## src/rtl/alu_pkg.sv

```systemverilog
// Shared ALU definitions: 6-bit control codes, default XLEN, the muldiv
// state encoding and small decode helpers used by the EX-stage units.
package alu_pkg;

  localparam int unsigned XLEN_DEF = 32;

  // Single-cycle ALU operations
  localparam logic [5:0] ALU_ADD    = 6'b000000;
  localparam logic [5:0] ALU_SUB    = 6'b000001;
  localparam logic [5:0] ALU_AND    = 6'b000010;
  localparam logic [5:0] ALU_OR     = 6'b000011;
  localparam logic [5:0] ALU_XOR    = 6'b000100;
  localparam logic [5:0] ALU_SLL    = 6'b000101;
  localparam logic [5:0] ALU_SRL    = 6'b000110;
  localparam logic [5:0] ALU_SRA    = 6'b000111;
  localparam logic [5:0] ALU_SLT    = 6'b100000;
  localparam logic [5:0] ALU_SLTU   = 6'b100001;
  localparam logic [5:0] ALU_LUI    = 6'b100010;
  localparam logic [5:0] ALU_PASSB  = 6'b100011;

  // Branch comparisons
  localparam logic [5:0] ALU_BEQ    = 6'b001000;
  localparam logic [5:0] ALU_BNE    = 6'b001001;
  localparam logic [5:0] ALU_BLT    = 6'b001100;
  localparam logic [5:0] ALU_BGE    = 6'b001101;
  localparam logic [5:0] ALU_BLTU   = 6'b001110;
  localparam logic [5:0] ALU_BGEU   = 6'b001111;

  // Atomic memory operations
  localparam logic [5:0] ALU_AMOSWAP = 6'b011000;
  localparam logic [5:0] ALU_AMOADD  = 6'b011001;
  localparam logic [5:0] ALU_AMOAND  = 6'b011010;
  localparam logic [5:0] ALU_AMOOR   = 6'b011011;
  localparam logic [5:0] ALU_AMOXOR  = 6'b011100;
  localparam logic [5:0] ALU_AMOMIN  = 6'b011101;
  localparam logic [5:0] ALU_AMOMAX  = 6'b011110;
  localparam logic [5:0] ALU_AMOMINU = 6'b011111;

  // RV32M operations
  localparam logic [5:0] ALU_MUL    = 6'b010000;
  localparam logic [5:0] ALU_MULH   = 6'b010001;
  localparam logic [5:0] ALU_MULHSU = 6'b010010;
  localparam logic [5:0] ALU_MULHU  = 6'b010011;
  localparam logic [5:0] ALU_DIV    = 6'b010100;
  localparam logic [5:0] ALU_DIVU   = 6'b010101;
  localparam logic [5:0] ALU_REM    = 6'b010110;
  localparam logic [5:0] ALU_REMU   = 6'b010111;

  typedef enum logic [2:0] {
    MD_IDLE,
    MD_MUL,
    MD_DIV,
    MD_FIX,
    MD_DONE
  } md_state_t;

  function automatic logic is_muldiv(input logic [5:0] code);
    return code[5:3] == 3'b010;
  endfunction

  function automatic logic is_div(input logic [5:0] code);
    return code[2];
  endfunction

  // rs1 is treated as signed for mul, mulh, mulhsu, div, rem
  function automatic logic signed_a(input logic [2:0] op);
    return op[2] ? ~op[0] : (op[1:0] != 2'b11);
  endfunction

  // rs2 is treated as signed for mul, mulh, div, rem
  function automatic logic signed_b(input logic [2:0] op);
    return op[2] ? ~op[0] : ~op[1];
  endfunction

endpackage

```

## src/rtl/muldiv_step.sv

```systemverilog
// One iteration of the muldiv datapath. Multiply: conditional add of the
// multiplicand into the upper half, then shift the 2*XLEN accumulator right.
// Divide: shift {remainder, quotient} left, trial-subtract the divisor and
// keep the difference when it is non-negative.
module muldiv_step
  import alu_pkg::*;
#(
  parameter int unsigned XLEN = XLEN_DEF
) (
  input  logic [2*XLEN-1:0] acc,
  input  logic [XLEN-1:0]   operand,
  input  logic              div_mode,
  output logic [2*XLEN-1:0] acc_next,
  output logic              q_bit
);

  logic [XLEN:0] sum;
  logic [XLEN:0] rem_shift;
  logic [XLEN:0] diff;

  // Single shift-add or restoring shift-subtract step
  always_comb begin
    sum       = {1'b0, acc[2*XLEN-1:XLEN]} + (acc[0] ? {1'b0, operand} : '0);
    rem_shift = acc[2*XLEN-1:XLEN-1];
    diff      = rem_shift - {1'b0, operand};
    q_bit     = 1'b0;
    if (div_mode) begin
      q_bit    = ~diff[XLEN];
      // quotient bit slot is left clear; the caller merges q_bit in
      acc_next = {(q_bit ? diff[XLEN-1:0] : rem_shift[XLEN-1:0]), acc[XLEN-2:0], 1'b0};
    end else begin
      acc_next = {sum, acc[XLEN-1:1]};
    end
  end

endmodule

```

## src/rtl/muldiv_unit.sv

```systemverilog
// Multi-cycle RV32M execution unit (mul/mulh/mulhsu/mulhu/div/divu/rem/remu).
// Works on operand magnitudes and applies the sign fix-up in FIX.
// Build option MULDIV_FAST_MUL_EN: multiplies use a combinational product
// registered in FIX instead of the iterative MUL state.
module muldiv_unit
  import alu_pkg::*;
#(
  parameter int unsigned XLEN = XLEN_DEF
) (
  input  logic            clk,
  input  logic            reset,
  input  logic            start,
  input  logic [5:0]      alu_ctrl,
  input  logic [XLEN-1:0] op_a,
  input  logic [XLEN-1:0] op_b,
  output logic            busy,
  output logic            valid,
  output logic [XLEN-1:0] result
);

  localparam int unsigned      CNT_W    = $clog2(XLEN);
  localparam logic [CNT_W-1:0] CNT_LAST = CNT_W'(XLEN - 1);

`ifdef MULDIV_FAST_MUL_EN
  localparam logic FAST_MUL = 1'b1;
`else
  localparam logic FAST_MUL = 1'b0;
`endif

  md_state_t         state;
  md_state_t         state_next;
  logic [CNT_W-1:0]  count;
  logic [2:0]        op;
  logic              neg_a;
  logic              neg_b;
  logic              div_zero;
  logic              div_ovf;
  logic [XLEN-1:0]   a_raw;
  logic [XLEN-1:0]   operand;
  logic [2*XLEN-1:0] acc;

  logic [2*XLEN-1:0] step_acc;
  logic              step_q;

  logic              accept;
  logic              a_neg;
  logic              b_neg;
  logic [XLEN-1:0]   a_mag;
  logic [XLEN-1:0]   b_mag;
  logic              in_zero;
  logic              in_ovf;

  logic [2*XLEN-1:0] prod;
  logic [XLEN-1:0]   quo;
  logic [XLEN-1:0]   rem;
  logic [XLEN-1:0]   fix_val;

  muldiv_step #(
    .XLEN(XLEN)
  ) u_step (
    .acc      (acc),
    .operand  (operand),
    .div_mode (op[2]),
    .acc_next (step_acc),
    .q_bit    (step_q)
  );

  // Accept-time decode: signs, magnitudes and divide special cases
  always_comb begin
    accept  = (state == MD_IDLE) && start && is_muldiv(alu_ctrl);
    a_neg   = signed_a(alu_ctrl[2:0]) && op_a[XLEN-1];
    b_neg   = signed_b(alu_ctrl[2:0]) && op_b[XLEN-1];
    a_mag   = a_neg ? -op_a : op_a;
    b_mag   = b_neg ? -op_b : op_b;
    in_zero = is_div(alu_ctrl) && (op_b == '0);
    in_ovf  = is_div(alu_ctrl) && !alu_ctrl[0] &&
              (op_a == {1'b1, {(XLEN-1){1'b0}}}) && (op_b == '1);
  end

  // Next-state logic
  always_comb begin
    state_next = state;
    case (state)
      MD_IDLE: begin
        if (accept) begin
          if (is_div(alu_ctrl)) begin
            state_next = (in_zero || in_ovf) ? MD_FIX : MD_DIV;
          end else begin
            state_next = FAST_MUL ? MD_FIX : MD_MUL;
          end
        end
      end
      MD_MUL, MD_DIV: begin
        if (count == CNT_LAST) state_next = MD_FIX;
      end
      MD_FIX:  state_next = MD_DONE;
      MD_DONE: state_next = MD_IDLE;
      default: state_next = MD_IDLE;
    endcase
  end

  // Handshake outputs decoded from the state register
  always_comb begin
    busy  = (state == MD_MUL) || (state == MD_DIV) || (state == MD_FIX);
    valid = (state == MD_DONE);
  end

  // Sign fix-up and result selection
  always_comb begin
`ifdef MULDIV_FAST_MUL_EN
    prod = {{XLEN{1'b0}}, operand} * {{XLEN{1'b0}}, acc[XLEN-1:0]};
`else
    prod = acc;
`endif
    if (neg_a ^ neg_b) prod = -prod;
    quo = acc[XLEN-1:0];
    if (neg_a ^ neg_b) quo = -quo;
    rem = acc[2*XLEN-1:XLEN];
    if (neg_a) rem = -rem;
    if (div_zero) begin
      quo = '1;
      rem = a_raw;
    end else if (div_ovf) begin
      quo = a_raw;
      rem = '0;
    end
    case (op)
      3'b000:                 fix_val = prod[XLEN-1:0];
      3'b001, 3'b010, 3'b011: fix_val = prod[2*XLEN-1:XLEN];
      3'b100, 3'b101:         fix_val = quo;
      default:                fix_val = rem;
    endcase
  end

  // State, operand latches, iteration accumulator and result register
  always_ff @(posedge clk or posedge reset) begin
    if (reset) begin
      state    <= MD_IDLE;
      count    <= '0;
      op       <= '0;
      neg_a    <= 1'b0;
      neg_b    <= 1'b0;
      div_zero <= 1'b0;
      div_ovf  <= 1'b0;
      a_raw    <= '0;
      operand  <= '0;
      acc      <= '0;
      result   <= '0;
    end else begin
      state <= state_next;
      case (state)
        MD_IDLE: begin
          if (accept) begin
            op       <= alu_ctrl[2:0];
            neg_a    <= a_neg;
            neg_b    <= b_neg;
            div_zero <= in_zero;
            div_ovf  <= in_ovf;
            a_raw    <= op_a;
            count    <= '0;
            if (is_div(alu_ctrl)) begin
              operand <= b_mag;
              acc     <= {{XLEN{1'b0}}, a_mag};
            end else begin
              operand <= a_mag;
              acc     <= {{XLEN{1'b0}}, b_mag};
            end
          end
        end
        MD_MUL, MD_DIV: begin
          acc   <= step_acc | {{(2*XLEN-1){1'b0}}, step_q};
          count <= count + 1'b1;
        end
        MD_FIX: result <= fix_val;
        default: ;
      endcase
    end
  end

endmodule

```

## config.mk

```make
export PLATFORM = ihp-sg13g2
export DESIGN_NAME = muldiv_unit
export DESIGN_NICKNAME = d
export VERILOG_FILES = /design/src/rtl/alu_pkg.sv /design/src/rtl/muldiv_step.sv /design/src/rtl/muldiv_unit.sv
export SDC_FILE = /design/constraint.sdc
export NUM_CORES = 1
export LEC_CHECK = 0
export BUFFER_PORTS_ARGS = -buffer_cell sg13g2_buf_2
export CAP_MARGIN = 10
export CORE_MARGIN = 20
export CORE_UTILIZATION = 25
export DETAILED_ROUTE_END_ITERATION = 6
export PLACE_DENSITY = 0.51
export RECOVER_POWER = 100
export SYNTH_ARGS = -nofsm -noshare
export SYNTH_HDL_FRONTEND = slang
export SYNTH_SLANG_ARGS = --single-unit
```

## constraint.sdc

```tcl
create_clock -name clk -period 4.2 [get_ports clk]
set_clock_uncertainty 0.05 [all_clocks]
set_input_delay 0.42 -clock clk [delete_from_list [all_inputs] [get_ports clk]]
set_output_delay 0.42 -clock clk [all_outputs]
set_load 0.02 [all_outputs]
```

==> qor.txt, run 1 <==
Setup bufs post-CTS = 0
Hold Path Sink = result[21]
Final Routed Wirelength = 86700 um
Max-fanout violation count = 1
Min-delay src = result[21]
Maximum VDD drop = 17.5 mV
Clock Tree Buf Depth = 3
Total track usage = 0.0702
Max Cap Viol = 0
Status = complete, but fails checks
Peak Freq = 289 MHz
Dpl ws = 919 ps
Main synth FF type = dfrbpq_1
Initial core utilization = 0.254
Most frequent cells in the layout = 299 x buf_1, 285 x nand2_1, 282 x o21ai_1
Violated checks = max-fanout violations
Routed WL per cell = 33.0 um
Hold Worst Slack = 225 ps
Crit end category = flop
Lkg Pwr = 5810 nW
Pwr dens = 387 nW/um^2
Clock sink count = 175
Htree depth = 5
Tcrit/Tclk final = 0.823
CTS tree = built
DR vias/cell = 6.68
First-pass GRT wire length = 128000 um
Max-slew headroom = 0.708
Worst-Skew Late Latency = 320 ps
Flops & latches, synth = 175
Initial DRC Count = 870
R2R Path Start = acc[0]
Layout Nets = 2688
Initial antenna violation count = 0
TritonCTS Buffers = 49
Setup_tns = 0 ps
Netlist cell types = 36
Crit path time final = 3450 ps
Filler Cell Count = 8749
Clock slew at reported path FFs = 20 ps
Total die area = 157000 um^2
Critical R2R Capture = result[18]
Final setup viols = 0
Cts repair resizes = 0
Hpwl dp = 71400 um
Hold Path Depth = 2
Tap Count = 0
Worst EP arrival = 3600 ps
Critical Path RT = 4340 ps
Ys Warns = 1
CTS root buf = buf_16
Pins Over Slew Limit = 0
ANT nets after route = 0
Inserted Diodes = 0
# rows = 93
DR DRC count = 0
Hold buffers post-CTS = 0
DR vias = 17568
Sequential fraction of the synthesis area = 0.270
Area grow syn2layout = 7.01%
Port bufs = 106
Vias in the first global route = 17570
Commonest non-fill, non-tap cell in the layout = buf_1
Core area = 125000 um^2
Startpoint Class = flop
Crit path launch = acc[0]
Largest net degree at the start of global routing = 17
DIE HEIGHT = 396 um
Setup ws final = 745 ps
CP Max Fanout = 7
Syn Inst Count = 2536
Final GP Congestion = 0.501
Synth Area per Inst = 12.5 um^2
R2R depth = 14
Fraction of layout cells with a size suffix above 1 = 0.0491
Gr ovfl total = 0
Worst hold path class = flop to flop
Post-Syn Area = 31700 um^2
RSZ-0062 raised after global routing = no
Mapped Nets = 2609
Flop2flop setup slack = 750 ps
Die W = 396 um
Fin. Hold Viols = 0
Setup CP Type = flop to flop
Drt first pass iters = 7
Tightest Pin Transition = 733 ps
Boundary Pins = 107
==> worst max-delay path by stage <==
| stage | end | cells past startpoint | slack (ps) |
|---|---|---|---|
| after global routing | acc[43] | 14 | 340 |
| after CTS | acc[43] | 14 | 900 |
| after detailed placement | acc[43] | 15 | 920 |
| after floorplan | a_raw[0] | 1 | 550 |
| final | result[18] | 14 | 750 |
| after global placement | acc[42] | 15 | 970 |
==> final cells by class <==
cell class	instances	area [um^2]	share of cell area
multi-input combinational	1922	19700	0.581
sequential	175	8570	0.252
clock inverter	15	81.6	0.00240
clock buffer	49	2220	0.0655
timing repair buffer	370	2810	0.0829
inverter	97	530	0.0156
==> power by group <==
group / switching, mW / internal [mW] / total (mW)
Clock: 0.702 / 1.70 / 2.41
Combinational: 4.11 / 2.60 / 6.71
Sequential: 0.636 / 3.38 / 4.01
==> logic make-up (layout without fill, tap and decap cells) <==
kind of cell / Yosys count / after routing / share of synthesized area
buffers and inverters: 439 / 531 / 0.105
xor gates and xnor gates: 252 / 252 / 0.115
and+or+nand+nor: 915 / 915 / 0.251
AOI/OAI and AO/OA: 671 / 671 / 0.211
DFF: 175 / 175 / 0.270
muxes: 84 / 84 / 0.0480
==> state kept, by name (all words and copies together) (netlist names) <==
register,flops
div_zero,1
state,3
neg_b,1
count,5
result,32
operand,32
op,3
neg_a,1
a_raw,32
div_ovf,1
acc,64
==> layer usage <==
metal | track usage | routed length (um)
Metal2 | 0.162 | 42100
Metal3 | 0.122 | 41700
Metal4 | 0.000133 | 2870
Metal5 | 0 | 11
==> worst max-delay path: stages (launching register included) <==
cell and delay [ps]:
dfrbpq_1 240, or4_1 250, nor4_1 200, nand2b_2 110, nor3_1 250, nand4_1 340, nand3b_1 240, nand2b_1 190
nor3_1 490, buf_1 270, nand2_1 120, o21ai_1 120, xnor2_1 80, a221oi_1 290, o21ai_1 90
==> per-stage QoR <==
stage	total power [mW]	cells	util	cell area, um^2
after detailed placement	10.8	2564	0.254	31800
after global routing	14.1	2628	0.272	34000
final	13.1	2628	0.272	34000
after CTS	13.2	2628	0.273	34100
after global placement	10.8	2564	0.254	31800
after floorplan	9.04	2536	-	31700
==> synth_stat cells (31+ instances only) <==
master,number,share of area
a21o_1,32,0.013
buf_2,49,0.014
and2_1,42,0.012
mux2_1,84,0.048
nor2b_1,40,0.011
inv_1,96,0.016
a221oi_1,62,0.028
xnor2_1,176,0.081
dfrbpq_1,175,0.27
buf_1,267,0.061
nor4_1,31,0.011
nand3_1,57,0.016
a22oi_1,79,0.027
xor2_1,76,0.035
a21oi_1,214,0.061
nor3_1,85,0.024
o21ai_1,282,0.081
nor2_1,183,0.042
nand2_1,285,0.065
nand2b_1,50,0.014
or2_1,36,0.010
Power figures use the tool's default switching activity.
==> run 2: changes to the inputs <==
==> constraint.sdc (replaced) <==
create_clock -name clk -period 3.5 [get_ports clk]
set_clock_uncertainty 0.05 [all_clocks]
set_input_delay 0.35 -clock clk [delete_from_list [all_inputs] [get_ports clk]]
set_output_delay 0.35 -clock clk [all_outputs]
set_load 0.02 [all_outputs]
==> qor.txt, run 2 (same netlist as run 1, synthesis figures left out) <==
Layout Nets = 2705 (was 2688)
CTS tree = built (unchanged)
Crit end category = flop (unchanged)
Dpl ws = 294 ps (was 919 ps)
Combinational share of power = 0.517 (was 0.511)
TritonCTS Buffers = 49 (unchanged)
Initial core utilization = 0.254 (unchanged)
DR DRC count = 0 (unchanged)
Switching power = 6.58 mW (was 5.45 mW)
Placed cells = 2578 (was 2564)
Violated checks = max-fanout violations (unchanged)
Inserted Diodes = 0 (unchanged)
Most frequent cells in the layout = 310 x buf_1, 285 x nand2_1, 282 x o21ai_1 (was 299 x buf_1, 285 x nand2_1, 282 x o21ai_1)
# rows = 93 (unchanged)
Worst-Skew Late Latency = 330 ps (was 320 ps)
Max Cap Viol = 0 (unchanged)
Status = complete, but fails checks (unchanged)
Tightest Pin Transition = 565 ps (was 733 ps)
Total die area = 157000 um^2 (unchanged)
Cts repair resizes = 0 (unchanged)
Min-delay src = op_a[25] (was result[21])
Maximum VDD drop = 15.7 mV (was 17.5 mV)
Area grow syn2layout = 7.54% (was 7.01%)
Commonest non-fill, non-tap cell in the layout = buf_1 (unchanged)
Tcrit/Tclk final = 0.923
Die W = 396 um (unchanged)
Final Routed Wirelength = 87100 um (was 86700 um)
Drt first pass iters = 5 (was 7)
Fin. Hold Viols = 0 (unchanged)
Initial antenna violation count = 0 (unchanged)
Core area = 125000 um^2 (unchanged)
Fraction of layout cells with a size suffix above 1 = 0.0529 (was 0.0491)
Area after DPL = 31900 um^2 (was 31800 um^2)
Setup bufs post-CTS = 0 (unchanged)
CP Cell Sequence = buf_1 -> nor4_1 -> and4_1 -> nand4_1 -> or4_1 -> or4_1 -> nor4_1 -> nand3_1 -> nor2_2 -> nand3b_1 -> nor2_2 -> o21ai_1 -> a221oi_1 -> mux2_1 (was or4_1 -> nor4_1 -> nand2b_2 -> nor3_1 -> nand4_1 -> nand3b_1 -> nand2b_1 -> nor3_1 -> buf_1 -> nand2_1 -> o21ai_1 -> xnor2_1 -> a221oi_1 -> o21ai_1)
Hold buffers post-CTS = 0 (unchanged)
Layout Utilization = 0.273 (was 0.272)
Largest reg by FF count = acc (unchanged)
Worst EP arrival = 3350 ps (was 3600 ps)
Sw Ratio = 0.415 (about the same)
CTS root buf = buf_16 (unchanged)
Final setup viols = 0 (unchanged)
DIE HEIGHT = 396 um (unchanged)
Clock Tree Buf Depth = 3 (unchanged)
Tap Count = 0 (unchanged)
Crit path launch = op_a[0] (was acc[0])
ANT nets after route = 0 (unchanged)
Pwr dens = 465 nW/um^2 (was 387 nW/um^2)
Hpwl dp = 72200 um (was 71400 um)
Power Internal = 9.27 mW (was 7.68 mW)
Initial DRC Count = 1001 (was 870)
Port bufs = 106 (unchanged)
Crit-path slowest cell = and4_1 (was nor3_1)
Vias in the first global route = 17830 (was 17570)
Setup CP Type = primary input to flop (was flop to flop)
Clock slew at reported path FFs = 20 ps (about the same)
Peak Freq = 309 MHz
Setup ws final = 268 ps (was 745 ps)
Lkg Pwr = 5810 nW (about the same)
Startpoint Class = primary input (was flop)
First-pass GRT wire length = 130000 um (was 128000 um)
Fin area = 34100 um^2 (was 34000 um^2)
Worst hold path class = primary input to flop (was flop to flop)
Largest net degree at the start of global routing = 17 (unchanged)
R2R Path Start = acc[1] (was acc[0])
Clock sink count = 175 (unchanged)
Crit path time final = 3230 ps
Htree depth = 5 (unchanged)
Seq pwr share = 0.301 (was 0.306)
Pins Over Slew Limit = 0 (unchanged)
Critical Path RT = 3620 ps (was 4340 ps)
DR vias/cell = 6.65 (was 6.68)
RSZ-0062 raised after global routing = no (unchanged)
Final GP Congestion = 0.505 (was 0.501)
Max-slew headroom = 0.775 (was 0.708)
Slowest Stage Delay on Critical Path = 330 ps (was 490 ps)
Clock Power Share = 0.182 (was 0.183)
Post-Layout Cell Count = 2645 (was 2628)
Largest register FFs = 64 (unchanged)
Routed WL per cell = 32.9 um (was 33.0 um)
Max-fanout violation count = 1 (unchanged)
Boundary Pins = 107 (unchanged)
Gr ovfl total = 0 (unchanged)
Setup_tns = 0 ps (unchanged)
CP Max Fanout = 7 (unchanged)
DR vias = 17588 (was 17568)
Total track usage = 0.0710 (was 0.0702)
run 2: cell types whose count changed in the layout (fill, tap and decap cells not counted), sizes merged:
cell and change:
buf +17
run 2: power groups by stage:
| stage | logic (mW) | clock network, mW | registers [mW] |
|---|---|---|---|
| floorplan | 6.51 | 0 | 4.32 |
| global placement | 8.19 | 0 | 4.81 |
| detailed placement | 8.17 | 0 | 4.81 |
| CTS | 8.22 | 2.90 | 4.80 |
| global route | 9.10 | 2.99 | 4.90 |
| finish | 8.20 | 2.88 | 4.77 |
run 2: final cells by class:
type | instances | area [um^2]
repair buffers | 387 | 2960
flip-flops and latches | 175 | 8570
clock inverters | 15 | 81.6
inverters | 97 | 530
clock buffers | 49 | 2220
multi-input cells | 1922 | 19800
fillers | 8747 | 90900
run 2: worst max-delay path, delay by kind of cell:
family | cells | cell delay (ps)
and+or+nand+nor | 10 | 2360
AOI/OAI and AO/OA | 2 | 300
muxes | 1 | 170
buffers and inverters | 1 | 150
run 2: path summary, 6_finish.rpt:
check,to,slack [ps],depth (start not counted)
worst min register to register,result[17],230,2
worst max register to register,result[31],270,14
worst max-delay path,acc[31],270,14
max in group asynchronous,acc[53],2120,5
worst min-delay path,a_raw[25],210,2
min in group asynchronous,acc[13],530,3
run 2: per-stage QoR:
step	total power, mW	hold WS, ps
2_1_floorplan	10.8	211
3_3_place_gp	13.0	223
3_5_place_dp	13.0	225
4_1_cts	15.9	136
5_1_grt	17.0	85.1
6_report	15.9	206
run 2: layer usage:
metal,GRT usage,routed length (um),vias to the layer above
Metal1,-,-,8938
Metal2,0.164,42400,8256
Metal3,0.124,42000,394
Metal4,0.0000266,2630,0
Metal5,0,0,-
==> run 3: changes to the inputs <==
--- a/config.mk
+++ b/config.mk
@@ -7,10 +7,12 @@
 export LEC_CHECK = 0
 export BUFFER_PORTS_ARGS = -buffer_cell sg13g2_buf_2
 export CAP_MARGIN = 10
+export CELL_PAD_IN_SITES_DETAIL_PLACEMENT = 1
+export CELL_PAD_IN_SITES_GLOBAL_PLACEMENT = 1
 export CORE_MARGIN = 20
 export CORE_UTILIZATION = 25
 export DETAILED_ROUTE_END_ITERATION = 6
-export PLACE_DENSITY = 0.51
+export PLACE_DENSITY = 0.59
 export RECOVER_POWER = 100
 export SYNTH_ARGS = -nofsm -noshare
 export SYNTH_HDL_FRONTEND = slang
==> qor.txt, run 3 (same netlist as run 1, synthesis figures left out) <==
Status = complete, but fails checks (unchanged)
Violated checks = max-fanout violations (unchanged)
Commonest non-fill, non-tap cell in the layout = buf_1 (unchanged)
Port bufs = 106 (unchanged)
Hold Path Sink = a_raw[7] (was a_raw[25])
Setup_tns = 0 ps (unchanged)
CTS root buf = buf_16 (unchanged)
Worst EP arrival = 3410 ps (was 3350 ps)
Min-delay src = op_a[7] (was op_a[25])
Maximum VDD drop = 23.0 mV (was 15.7 mV)
Switching power = 6.88 mW (was 6.58 mW)
Setup CP Type = flop to flop (was primary input to flop)
Tcrit/Tclk final = 0.937 (was 0.923)
Sw Ratio = 0.426 (was 0.415)
Hpwl dp = 80000 um (was 72200 um)
Largest net degree at the start of global routing = 17 (unchanged)
Metal3 wire len = 44400 um (was 42000 um)
# rows = 93 (unchanged)
Combinational share of power = 0.523 (was 0.517)
Area grow syn2layout = 7.58% (was 7.54%)
Layout Utilization = 0.273 (about the same)
First-pass GRT wire length = 143000 um (was 130000 um)
Largest register FFs = 64 (unchanged)
Pwr dens = 473 nW/um^2 (was 465 nW/um^2)
Crit path time final = 3280 ps (was 3230 ps)
Initial DRC Count = 1133 (was 1001)
R2R depth = 14 (unchanged)
Peak Freq = 305 MHz (was 309 MHz)
Clock sink count = 175 (unchanged)
CP Max Fanout = 7 (unchanged)
Most frequent cells in the layout = 318 x buf_1, 285 x nand2_1, 282 x o21ai_1 (was 310 x buf_1, 285 x nand2_1, 282 x o21ai_1)
Vias in the first global route = 18832 (was 17830)
Fraction of layout cells with a size suffix above 1 = 0.0513 (was 0.0529)
Setup bufs post-CTS = 0 (unchanged)
R2R Path Start = acc[1] (unchanged)
Startpoint Class = flop (was primary input)
DR WL Metal4 = 2760 um (was 2630 um)
Max-slew headroom = 0.770 (was 0.775)
Crit end category = flop (unchanged)
Final Routed Wirelength = 96200 um (was 87100 um)
DIE HEIGHT = 396 um (unchanged)
Clock slew at reported path FFs = 20 ps (about the same)
Die W = 396 um (unchanged)
Core area = 125000 um^2 (unchanged)
Length of routed wiring on Metal2 = 49000 um (was 42400 um)
CTS tree = built (unchanged)
Cts repair resizes = 0 (unchanged)
Tap Count = 0 (unchanged)
Htree depth = 5 (unchanged)
Gr ovfl total = 0 (unchanged)
Inserted Diodes = 0 (unchanged)
Fin area = 34100 um^2 (about the same)
Total die area = 157000 um^2 (unchanged)
TritonCTS Buffers = 49 (unchanged)
Fin. Hold Viols = 0 (unchanged)
DR vias/cell = 6.85 (was 6.65)
Seq pwr share = 0.298 (was 0.301)
Boundary Pins = 107 (unchanged)
Total track usage = 0.0782 (was 0.0710)
DR DRC count = 0 (unchanged)
Tightest Pin Transition = 576 ps (was 565 ps)
Critical Path RT = 3630 ps (was 3620 ps)
Flop2flop setup slack = 220 ps (was 270 ps)
Layout Nets = 2709 (was 2705)
Hold Path Depth = 2 (unchanged)
Initial core utilization = 0.254 (unchanged)
Power Internal = 9.26 mW (was 9.27 mW)
Hold buffers post-CTS = 0 (unchanged)
Hold Worst Slack = 215 ps (was 206 ps)
RSZ-0062 raised after global routing = no (unchanged)
Worst hold path class = primary input to flop (unchanged)
Worst-Skew Late Latency = 310 ps (was 330 ps)
Lkg Pwr = 5580 nW (was 5810 nW)
Drt first pass iters = 4 (was 5)
Final setup viols = 0 (unchanged)
Max Cap Viol = 0 (unchanged)
Clock Power Share = 0.179 (was 0.182)
DR vias = 18154 (was 17588)
Critical R2R Capture = result[21] (was result[31])
Area after DPL = 32000 um^2 (was 31900 um^2)
Largest reg by FF count = acc (unchanged)
Routed WL per cell = 36.3 um (was 32.9 um)
Max-fanout violation count = 1 (unchanged)
Power, Total = 16.1 mW (was 15.9 mW)
Final GP Congestion = 0.519 (was 0.505)
Clock Tree Buf Depth = 3 (unchanged)
ANT nets after route = 0 (unchanged)
Initial antenna violation count = 0 (unchanged)
Pins Over Slew Limit = 0 (unchanged)
==> run 3: cell types whose count changed in the layout (fill, tap and decap cells not counted) <==
cell and change:
buf_2 -2, buf_4 -2, buf_1 +8
==> run 3: how the worst max path moves through the flow <==
stage | cells past startpoint | from | end | slack, ps
floorplan | 17 | op_b[1] | acc[31] | 1000
global placement | 14 | op_a[0] | acc[31] | 280
detailed placement | 14 | op_a[0] | acc[31] | 240
CTS | 14 | operand[1] | acc[42] | 340
global route | 14 | acc[1] | result[18] | 30
finish | 14 | acc[1] | result[21] | 220
==> run 3: worst max-delay path: stages, from the launching register on <==
cell      delay (ps)
dfrbpq_1         230
or4_1            250
nor4_1           200
nand2b_2         110
nor3_1           270
nand4_1          170
buf_1            170
nand3b_1         200
nand2b_1         180
nor3_1           360
buf_1            220
a21oi_1          100
xor2_1           110
a221oi_1         410
o21ai_1          110
==> run 3: power groups by stage <==
stage          logic, mW  registers [mW]  clock network, mW
4_1_cts             8.46            4.84               2.91
5_1_grt             9.33            4.94               3.00
3_5_place_dp        8.41            4.85                  0
3_3_place_gp        8.24            4.83                  0
6_report            8.44            4.81               2.90
2_1_floorplan       6.51            4.32                  0
==> run 3: cell type report <==
| cell class | count | area (um^2) |
|---|---|---|
| fillers | 9470 | 90900 |
| multi-input cells | 1922 | 19800 |
| flip-flops and latches | 175 | 8570 |
| repair buffers | 391 | 2970 |
| clock buffers | 49 | 2220 |
| inverters | 97 | 530 |
| clock inverters | 15 | 81.6 |
==> run 3: metal layers <==
| metal | track usage | vias up | share of wire |
|---|---|---|---|
| Metal5 | 0 | - | 0.00052 |
| Metal4 | 0.00104 | 8 | 0.029 |
| Metal3 | 0.130 | 402 | 0.46 |
| Metal2 | 0.187 | 8789 | 0.51 |
| Metal1 | - | 8955 | - |
==> run 3: metrics by stage <==
stage	std cells	setup slack [ps]
after global placement	2585	282
after CTS	2649	342
after detailed placement	2585	243
after floorplan	2536	997
after global routing	2649	34.6
final	2649	221
